$ cat src/rtl/count_seq_ctrl.sv
// Sequencing controller for a WIDTH-bit mod-(limit+1) counter with start/stop/pause, one-shot and periodic modes.
// Optional tick prescaler is enabled by defining PRESCALER_EN (adds the presc_div port).
module count_seq_ctrl #(
  parameter int WIDTH   = 4,
  parameter int PRESC_W = 4
) (
  input  logic             clk,
  input  logic             rst_n,
  input  logic             start,
  input  logic             stop,
  input  logic             pause,
  input  logic             mode,
  input  logic [WIDTH-1:0] limit,
`ifdef PRESCALER_EN
  input  logic [PRESC_W-1:0] presc_div,
`endif
  output logic [WIDTH-1:0] count,
  output logic             busy,
  output logic             tc,
  output logic             done,
  output logic [1:0]       state
);

  typedef enum logic [1:0] {IDLE = 2'd0, RUN = 2'd1, PAUSE = 2'd2, DONE = 2'd3} st_t;

  st_t              st_q, st_d;
  logic [WIDTH-1:0] count_q, count_d, limit_q;
  logic             mode_q, tc_q, tc_d, done_q, done_d, busy_q, busy_d;
  logic             ld, tick;

`ifdef PRESCALER_EN
  logic [PRESC_W-1:0] presc_q, presc_div_q;

  // Prescaler only advances in RUN without pause/stop; it holds while paused.
  always_ff @(posedge clk or negedge rst_n) begin
    if (!rst_n) begin
      presc_q     <= '0;
      presc_div_q <= '0;
    end else if (ld) begin
      presc_q     <= '0;
      presc_div_q <= presc_div;
    end else if ((st_q == RUN || st_q == PAUSE) && stop) begin
      presc_q <= '0;
    end else if (st_q == RUN && !pause) begin
      presc_q <= tick ? '0 : presc_q + 1'b1;
    end
  end

  assign tick = (presc_q == presc_div_q);
`else
  // Without a prescaler every RUN cycle is a tick.
  assign tick = (PRESC_W > 0);
`endif

  // State and output registers
  always_ff @(posedge clk or negedge rst_n) begin
    if (!rst_n) begin
      st_q    <= IDLE;
      count_q <= '0;
      tc_q    <= 1'b0;
      done_q  <= 1'b0;
      busy_q  <= 1'b0;
      limit_q <= '0;
      mode_q  <= 1'b0;
    end else begin
      st_q    <= st_d;
      count_q <= count_d;
      tc_q    <= tc_d;
      done_q  <= done_d;
      busy_q  <= busy_d;
      if (ld) begin
        limit_q <= limit;
        mode_q  <= mode;
      end
    end
  end

  // Next state: stop > pause > tick
  always_comb begin
    st_d = st_q;
    unique case (st_q)
      IDLE:  if (start && limit != '0) st_d = RUN;
      RUN: begin
        if (stop)                                        st_d = IDLE;
        else if (pause)                                  st_d = PAUSE;
        else if (tick && count_q == limit_q && !mode_q)  st_d = DONE;
      end
      PAUSE: begin
        if (stop)        st_d = IDLE;
        else if (!pause) st_d = RUN;
      end
      DONE:  st_d = IDLE;
    endcase
  end

  // Next values of the registered outputs
  always_comb begin
    count_d = count_q;
    tc_d    = 1'b0;
    done_d  = 1'b0;
    ld      = 1'b0;
    unique case (st_q)
      IDLE: begin
        if (start) begin
          ld      = 1'b1;
          count_d = '0;
          done_d  = (limit == '0);
        end
      end
      RUN: begin
        if (stop) begin
          count_d = '0;
        end else if (!pause && tick) begin
          if (count_q != limit_q) begin
            count_d = count_q + 1'b1;
          end else begin
            tc_d = 1'b1;
            if (mode_q) count_d = '0;
            else        done_d  = 1'b1;
          end
        end
      end
      PAUSE: if (stop) count_d = '0;
      DONE:  ;
    endcase
    busy_d = (st_d == RUN) || (st_d == PAUSE);
  end

  assign count = count_q;
  assign busy  = busy_q;
  assign tc    = tc_q;
  assign done  = done_q;
  assign state = st_q;

endmodule

$ cat config.mk
export PLATFORM = asap7
export DESIGN_NAME = count_seq_ctrl
export DESIGN_NICKNAME = d
export VERILOG_FILES = /design/src/rtl/count_seq_ctrl.sv
export SDC_FILE = /design/constraint.sdc
export NUM_CORES = 1
export LEC_CHECK = 0
export BUFFER_PORTS_ARGS = -buffer_cell BUFx4_ASAP7_75t_R
export CAP_MARGIN = 20
export CELL_PAD_IN_SITES_DETAIL_PLACEMENT = 2
export CELL_PAD_IN_SITES_GLOBAL_PLACEMENT = 2
export CORE_MARGIN = 1
export CORE_UTILIZATION = 30
export CORNER = BC
export CTS_BUF_LIST = BUFx4_ASAP7_75t_R BUFx8_ASAP7_75t_R BUFx16f_ASAP7_75t_R
export DETAILED_ROUTE_END_ITERATION = 8
export PLACE_DENSITY_LB_ADDON = 0.1
export SETUP_SLACK_MARGIN = 30.0
export SLEW_MARGIN = 20
export SYNTH_ARGS = -nofsm -noshare
export SYNTH_HDL_FRONTEND = slang
export SYNTH_SLANG_ARGS = --single-unit
$ cat constraint.sdc
# times in ps, capacitances in fF
create_clock -name clk -period 220 [get_ports clk]
set_input_delay 33 -clock clk [delete_from_list [all_inputs] [get_ports clk]]
set_output_delay 33 -clock clk [all_outputs]
set_load 3 [all_outputs]
==> reports/metrics.yaml, run 1 <==
run_status: "finished, final reports clean"
path_class: "reg2reg"
yosysWarnings: 1
pwr_density_cell_nw_per_um2: 20200
critical_path.endpoint_type: "register"
fin_tns_setup_ps: 0
yosysSeqAreaShare: 0.478
numCtsBuffers: 3
start_util: 0.309
insertion_delay_ps: 37
crit_required_ps: 245
ir_drop_uv: 3500
rsz0062_at_grt: "no"
dpl_cell_area_um2: 14.7
clk_pin_slew_ps: 14
cp_max_fo: 4
p_switching_mw: 0.102
maxCapViolations: 0
p_int_mw: 0.209
ys_types: 24
nets: 124
grt_overflow: 0
drcViolationCount: 0
tightestPinTransition_ps: 41.1
synthFlopType: "DFFASRHQNx1"
synth_seq_cells: 14
finalPower_mw: 0.310
layout_setup_ws_ps: 35.2
p_leak_nw: 7.34
cts_resized: 0
fin_skew_ps: 1.59
drive_gt1_frac: 0.310
grt_pass1_vias: 824
syn_inst: 77
min_path_type: "in2async"
pwr-share-clk: 0.273
wl_um: 220
cts_tree: "built"
grt_usage: 0.0456
fin_crit_sh: 0.840
seqPwrFrac: 0.377
hold_slack_ps: 7.41
port_buffers: 18
first_pass_iters: 2
grt_max_degree: 15
cp-start-kind: "register"
core_area_um2: 35.9
gp_congestion: 0.482
wire_per_inst_um: 1.40
syn_area_per_cell_um2: 0.144
dpl_worst_slack_ps: 35.7
cts_buffer_depth: 2
diodes: 0
setup_violations: 0
synthToLayoutAreaGrowth_pct: 38.5
finalHoldViolations: 0
fp-row-count: 22
final_area_um2: 15.4
crit_arrival_ps: 209
dp.final_hpwl_um: 180
dieArea_um2: 65.4
ant_nets: 0
p_comb_frac: 0.351
vias: 789
htreeDepth: 1
grt_first_pass_wirelength_um: 368
dr.first_iter.drc_count: 14
drv_slew: 0
viasPerCell: 5.03
post-route-min-period_ps: 185
fp.dieW_um: 8.09
clock-sinks: 14
max_freq_mhz: 5410
die_h_um: 8.09
ioPinCount: 19
p_sw_frac: 0.327
final_cell_mix: "21 x BUFx4, 14 x INVx1, 14 x DFFASRHQNx1, 14 x TIEHIx1"
async_reset_ff_frac: 1.00
ctsRootBufferMaster: "BUFx4"
final_common_cell: "BUFx4"
slew_headroom: 0.872
syn_area_um2: 11.1
## cells by family (layout without fill, tap and decap cells)
| kind of cell | count (synthesis) | in the layout | synth area share |
|---|---|---|---|
| AO/OA/AOI/OAI | 16 | 16 | 0.155 |
| other | 1 | 14 | 0.00394 |
| XOR/XNOR | 6 | 6 | 0.0932 |
| buffers and inverters | 16 | 39 | 0.0682 |
| flip-flops | 14 | 14 | 0.478 |
| AND/OR/NAND/NOR | 24 | 24 | 0.202 |
## cell type report
class | count | area [µm²]
Clock buffer | 4 | 0.481
Fill cell | 227 | 20.5
Inverter | 14 | 0.612
Multi-Input combinational cell | 46 | 5.00
Sequential cell | 14 | 5.31
Tap cell | 44 | 1.28
Tie cell | 14 | 0.612
Timing Repair Buffer | 21 | 2.08
## final timing paths
check | from | to | depth (start not counted) | slack [ps]
min in group clk | mode | mode_q$_DFFE_PN0P_ | 2 | 14
setup reg to reg | count[1]$_DFFE_PN0P_ | count[3]$_DFFE_PN0P_ | 5 | 35
setup / recovery | count[1]$_DFFE_PN0P_ | count[3]$_DFFE_PN0P_ | 5 | 35
hold / removal | rst_n | limit_q[3]$_DFFE_PN0P_ | 2 | 7
max in group asynchronous | rst_n | count[0]$_DFFE_PN0P_ | 2 | 200
hold reg to reg | mode_q$_DFFE_PN0P_ | done$_DFF_PN0_ | 1 | 52
## Yosys cell counts, types with 2 or more instances
library cell,instances,share of area
NOR2x1,8,0.063
INVx1,14,0.055
AO21x2,2,0.018
DFFASRHQNx1,14,0.48
AO221x2,2,0.029
NAND2x1,2,0.016
AND2x2,2,0.016
OR3x1,2,0.016
BUFx2,2,0.013
AO21x1,8,0.063
AND3x1,5,0.039
XNOR2x1,4,0.063
## critical path: stages (launching register included)
cell and delay [ps]:
DFFASRHQNx1 54, XNOR2x1 22, AND4x2 33, AO21x2 20
AO21x1 18, AO221x2 24
## layer usage
| metal | track usage | routed length [µm] | vias to the layer above |
|---|---|---|---|
| M4 | 0.0176 | 12 | 14 |
| M7 | 0 | 0 | - |
| M5 | 0.0245 | 10 | 0 |
| M1 | - | - | 303 |
| M2 | 0.0919 | 86 | 436 |
| M3 | 0.0898 | 110 | 36 |
| M6 | 0 | 0 | 0 |
## flip-flops by register name, indices dropped and copies added (netlist names)
name,cells
count,4
limit_q,4
state,2
busy,1
done,1
mode_q,1
tc,1
## repair_timing
item / 4_1_cts / 5_1_grt
setup endpoints to repair: 0 / 2
hold buffers: 1 / 0
hold endpoints to repair: 14 / 0
setup buffers: 0 / 1
## power by group through the flow
stage	registers [mW]	logic, mW	clock network (mW)
6_report	0.117	0.109	0.0847
5_1_grt	0.118	0.114	0.0894
4_1_cts	0.117	0.110	0.0859
3_5_place_dp	0.119	0.109	0
3_3_place_gp	0.119	0.109	0
2_1_floorplan	0.116	0.0831	0
## metrics by stage
stage | util | instances
3_3_place_gp | 0.410 | 151
2_1_floorplan | - | 90
5_1_grt | 0.428 | 157
6_report | 0.428 | 157
3_5_place_dp | 0.410 | 151
4_1_cts | 0.426 | 156
(Power assumes the default switching activity.)
==> inputs of run 2 (changes only) <==
--- a/config.mk
+++ b/config.mk
@@ -5,6 +5,7 @@
 export SDC_FILE = /design/constraint.sdc
 export NUM_CORES = 1
 export LEC_CHECK = 0
+export ABC_AREA = 1
 export BUFFER_PORTS_ARGS = -buffer_cell BUFx4_ASAP7_75t_R
 export CAP_MARGIN = 20
 export CELL_PAD_IN_SITES_DETAIL_PLACEMENT = 2
==> constraint.sdc (replaced) <==
# times in ps, capacitances in fF
create_clock -name clk -period 170 [get_ports clk]
set_input_delay 25.5 -clock clk [delete_from_list [all_inputs] [get_ports clk]]
set_output_delay 25.5 -clock clk [all_outputs]
set_load 3 [all_outputs]
==> run 2 against run 1 <==
The run now ends with negative hold slack unresolved. Core utilization increased by 6.3 points. Clock-buffer cell count unchanged. Clock skew decreased by 0.25 ps. Worst hold slack got worse by 7.7 ps. Combinational power increased to 2.6 times the previous value. Via count increased by 27%. Critical path depth increased by 2. Clock power increased by 31%. Flip-flop and latch count unchanged. Critical endpoint is now count[0]$_DFFE_PN0P_.
==> reports/metrics.yaml, run 2 <==
nets: 169
yosysMostFrequentCell: "INVx1"
syn_area_um2: 12.9
crit_required_ps: 194
vias: 1003
grt_max_degree: 15
finalPower_mw: 0.527
gp_congestion: 0.490
syn_area_per_cell_um2: 0.132
setup_violations: 0
ir_drop_uv: 4340
clk_pin_slew_ps: 14
yosys-top-cells-area: "DFFASRHQNx1 41%, NOR2x1 7.4%, XOR2x2 7.4%"
wl_um: 317
ys_types: 23
wire_per_inst_um: 1.54
ioPinCount: 19
ctsRootBufferMaster: "BUFx4"
pwr_density_cell_nw_per_um2: 25300
synth_seq_cells: 14
final_area_um2: 20.8
final_cell_mix: "23 x BUFx3, 15 x BUFx4, 14 x INVx1, 14 x DFFASRHQNx1, 14 x TIEHIx1"
port_buffers: 18
insertion_delay_ps: 37
maxCapViolations: 0
cp_cell_sequence: "XOR2x2 -> NOR2x2 -> NAND2x2 -> OAI21x1 -> AOI21x1 -> NAND2x1 -> NAND2x1"
violations: "negative hold slack"
multiInputGateArea_um2: 7.13
final_common_cell: "BUFx3"
clock-sinks: 14
grt_first_pass_wirelength_um: 510
drcViolationCount: 0
synth_top_area_share: 0.410
synthToLayoutAreaGrowth_pct: 60.5
synthTopCellsByCount: "17 x INVx1, 14 x DFFASRHQNx1, 11 x NOR2x1"
synthFlopType: "DFFASRHQNx1"
cp_max_fo: 4
synth_top_cell_by_area: "DFFASRHQNx1"
fin_skew_ps: 1.34
dpl_cell_area_um2: 17.6
cp_num_buf_inv: 0
grt_usage: 0.0557
cts_tree: "built"
rsz0062_at_grt: "yes"
cpMostUsedCell: "NAND2x1"
cp-start-kind: "register"
fin_crit_sh: 0.979
layout_setup_ws_ps: 3.59
fp-row-count: 24
htreeDepth: 1
fin_tns_setup_ps: 0
dp_cells: 186
wl_m3_um: 171
grt_pass1_vias: 1059
diodes: 0
crit_arrival_ps: 190
critPathMaxStageDelay_ps: 46
path_delay_family: "flip-flops"
seq_area_um2: 5.31
p_leak_nw: 12.7
viasPerCell: 4.87
max_freq_mhz: 6010
wl_m4_um: 12
tightestPinTransition_ps: 46.6
dr.first_iter.drc_count: 6
first_pass_iters: 2
cp_slowest_cell: "DFFASRHQNx1"
fp.dieW_um: 8.57
core_area_um2: 42.3
grt_overflow: 0
dpl_worst_slack_ps: -2.82
post-route-min-period_ps: 166
async_reset_ff_frac: 1.00
drive_gt1_frac: 0.513
slew_headroom: 0.854
cts_buffer_depth: 2
path_class: "reg2reg"
syn_inst: 98
hold_slack_ps: -0.299
final_cells: 206
finalHoldViolations: 1
run_status: "complete, but fails checks"
nFillCells: 289
numCtsBuffers: 3
yosysSeqAreaShare: 0.410
dp.final_hpwl_um: 236
critical_path.endpoint_type: "register"
die_h_um: 8.57
start_util: 0.306
ant_nets: 0
wl_m2_um: 120
min_path_type: "in2async"
yosysWarnings: 1
drv_slew: 0
dieArea_um2: 73.4
run 2: final timing paths:
kind	start	endpoint	slack, ps	cells after the start
min in group clk	mode	mode_q$_DFFE_PN0P_	6	2
min	rst_n	count[0]$_DFFE_PN0P_	-0.3	2
min reg2reg	limit_q[0]$_DFFE_PN0P_	limit_q[0]$_DFFE_PN0P_	64	3
max	limit_q[3]$_DFFE_PN0P_	count[0]$_DFFE_PN0P_	4	7
max in group asynchronous	rst_n	busy$_DFF_PN0_	156	2
max reg2reg	limit_q[3]$_DFFE_PN0P_	count[0]$_DFFE_PN0P_	4	7
run 2: cells by family after synthesis:
kind of cell              after synthesis  synth area share
other                                   1           0.00338
DFF                                    14             0.410
xor gates and xnor gates                7            0.0867
buffers and inverters                  24            0.0957
AOI/OAI and AO/OA                      18             0.150
and+or+nand+nor                        34             0.255
run 2: timing repair:
item,in CTS,in global routing
pin swaps,10,3
endpoints found under the setup margin,15,20
hold buffers,1,0
setup buffers,10,4
endpoints found under the hold margin,14,0
gates resized for setup,21,15
cloned,0,1
run 2: final cells by class:
cell class,count,share of cell area
Multi-Input combinational cell,59,0.343
Sequential cell,14,0.255
Timing Repair Buffer,46,0.229
Tap cell,48,0.0674
Inverter,21,0.0519
Tie cell,14,0.0295
Clock buffer,4,0.0232
run 2: routing by layer:
layer / share of wire / global-route usage / vias to the layer above
M1: - / - / 401
M2: 0.38 / 0.107 / 554
M3: 0.54 / 0.122 / 34
M4: 0.038 / 0.0176 / 14
M5: 0.041 / 0.0218 / 0
M6: 0 / 0 / 0
M7: 0 / 0 / -
run 2: through the flow:
step	util	hold slack (ps)
6_report	0.491	-0.299
5_1_grt	0.491	-0.326
4_1_cts	0.462	1.07
3_5_place_dp	0.415	34.8
3_3_place_gp	0.415	35.1
2_1_floorplan	-	8.60
run 2: power breakdown:
group | leakage (nW) | internal (mW) | switching (mW) | total, mW
Sequential | 1.51 | 0.118 | 0.0195 | 0.138
Clock | 0.381 | 0.0685 | 0.0428 | 0.111
Combinational | 10.9 | 0.149 | 0.129 | 0.278
Total | 12.7 | 0.335 | 0.191 | 0.527
==> inputs of run 3 (changes only) <==
--- a/config.mk
+++ b/config.mk
@@ -16,6 +16,7 @@
 export CTS_BUF_LIST = BUFx4_ASAP7_75t_R BUFx8_ASAP7_75t_R BUFx16f_ASAP7_75t_R
 export DETAILED_ROUTE_END_ITERATION = 8
 export PLACE_DENSITY_LB_ADDON = 0.1
+export RECOVER_POWER = 25
 export SETUP_SLACK_MARGIN = 30.0
 export SLEW_MARGIN = 20
 export SYNTH_ARGS = -nofsm -noshare
==> run 3 against run 2 <==
Clock skew is the same. Cell area shrank 0.14%. First-iteration DRC count is the same. Sequential share of layout area is essentially flat. Critical path depth is the same. Fmax is the same. Clock-buffer cell count is the same. Highest routed layer unchanged. Critical path type unchanged. Largest cell class unchanged. The run now ends clean. Worst setup slack is the same.
==> reports/metrics.yaml, run 3 (synthesis gave the netlist of run 2 again) <==
vias: 1003
cp_num_buf_inv: 0
final_cells: 206
finalHoldViolations: 0
p_leak_nw: 12.7
numCtsBuffers: 3
cts_buffer_depth: 2
start_util: 0.306
max_freq_mhz: 6010
clock-sinks: 14
viasPerCell: 4.87
wl_m3_um: 171
ctsRootBufferMaster: "BUFx4"
die_h_um: 8.57
crit_arrival_ps: 190
dp_cells: 186
rsz0062_at_grt: "yes"
wl_m2_um: 120
first_pass_iters: 2
min_path_type: "in2async"
fin_skew_ps: 1.34
dpl_worst_slack_ps: -2.82
pwr_density_cell_nw_per_um2: 25400
r2r-start: "limit_q[3]$_DFFE_PN0P_"
run_status: "finished, final reports clean"
wl_um: 317
drcViolationCount: 0
drv_slew: 0
cpMostUsedCell: "NAND2x1"
fp-row-count: 24
ant_nets: 0
final_cell_mix: "23 x BUFx3, 14 x INVx1, 14 x DFFASRHQNx1, 14 x TIEHIx1, 14 x BUFx4"
finalPower_mw: 0.526
grt_overflow: 0
dieArea_um2: 73.4
clk_pin_slew_ps: 14
startpoint: "limit_q[3]$_DFFE_PN0P_"
maxCapViolations: 0
grt_pass1_vias: 1059
fp.dieW_um: 8.57
layout_setup_ws_ps: 3.59
crit_required_ps: 194
grt_max_degree: 15
wire_per_inst_um: 1.54
fin_crit_sh: 0.979
final_common_cell: "BUFx3"
cp_max_fo: 4
post-route-min-period_ps: 166
dpl_cell_area_um2: 17.6
final_area_um2: 20.7
slew_headroom: 0.843
htreeDepth: 1
dr.first_iter.drc_count: 6
drive_gt1_frac: 0.513
nFillCells: 290
insertion_delay_ps: 37
setup_violations: 0
port_buffers: 18
cp-start-kind: "register"
dp.final_hpwl_um: 236
ioPinCount: 19
fin_tns_setup_ps: 0
synthToLayoutAreaGrowth_pct: 60.2
critPathMaxStageDelay_ps: 46
ir_drop_uv: 4340
cp_cell_sequence: "XOR2x2 -> NOR2x2 -> NAND2x2 -> OAI21x1 -> AOI21x1 -> NAND2x1 -> NAND2x1"
grt_first_pass_wirelength_um: 510
critical_path.endpoint_type: "register"
path_delay_family: "flip-flops"
gp_congestion: 0.490
core_area_um2: 42.3
wl_m4_um: 12
path_class: "reg2reg"
diodes: 0
cts_tree: "built"
tightestPinTransition_ps: 50.2
cp_slowest_cell: "DFFASRHQNx1"
grt_usage: 0.0557
nets: 169
run 3: where the power goes:
part / internal, mW / total, mW / switching, mW
registers: 0.118 / 0.138 / 0.0195
logic: 0.148 / 0.277 / 0.129
clock network: 0.0685 / 0.111 / 0.0428
run 3: final timing paths:
path,endpoint,slack [ps],cells after the start
max reg2reg,count[0]$_DFFE_PN0P_,4,7
max in group asynchronous,state[1]$_DFF_PN0_,155,2
min,count[0]$_DFFE_PN0P_,2,2
min in group clk,mode_q$_DFFE_PN0P_,6,2
min reg2reg,limit_q[0]$_DFFE_PN0P_,64,3
max,count[0]$_DFFE_PN0P_,4,7
run 3: cell type report:
class | count | area, µm² | area share
multi-input combinational | 59 | 7.13 | 0.344
inverter | 21 | 1.08 | 0.0520
clock buffer | 4 | 0.481 | 0.0232
timing repair buffer | 46 | 4.74 | 0.228
tie | 14 | 0.612 | 0.0295
tap | 48 | 1.40 | 0.0675
sequential | 14 | 5.31 | 0.256
run 3: worst register-to-register path: stages, from the launching register on:
cell and delay (ps):
DFFASRHQNx1 46, XOR2x2 31, NOR2x2 11, NAND2x2 12, OAI21x1 12, AOI21x1 23
NAND2x1 11, NAND2x1 9
run 3: per-stage QoR:
step	hold slack (ps)	util
detailed placement	34.8	0.415
global route	2.06	0.490
global placement	35.1	0.415
finish	2.13	0.490
CTS	1.07	0.462
floorplan	8.60	-
run 3: routing by layer:
metal,global-route usage,vias to the layer above,share of wire
M7,0,-,0
M6,0,0,0
M5,0.0218,0,0.041
M4,0.0176,14,0.038
M3,0.122,34,0.54
M2,0.107,554,0.38
M1,-,401,-
run 3: what timing repair did:
item                       CTS  global route
setup endpoints to repair   15            20
hold endpoints to repair    14             0
gates cloned                 0             1
hold buffers                 1             0
pin swaps                   10             3
resized for setup           21            15
setup buffers               10             4
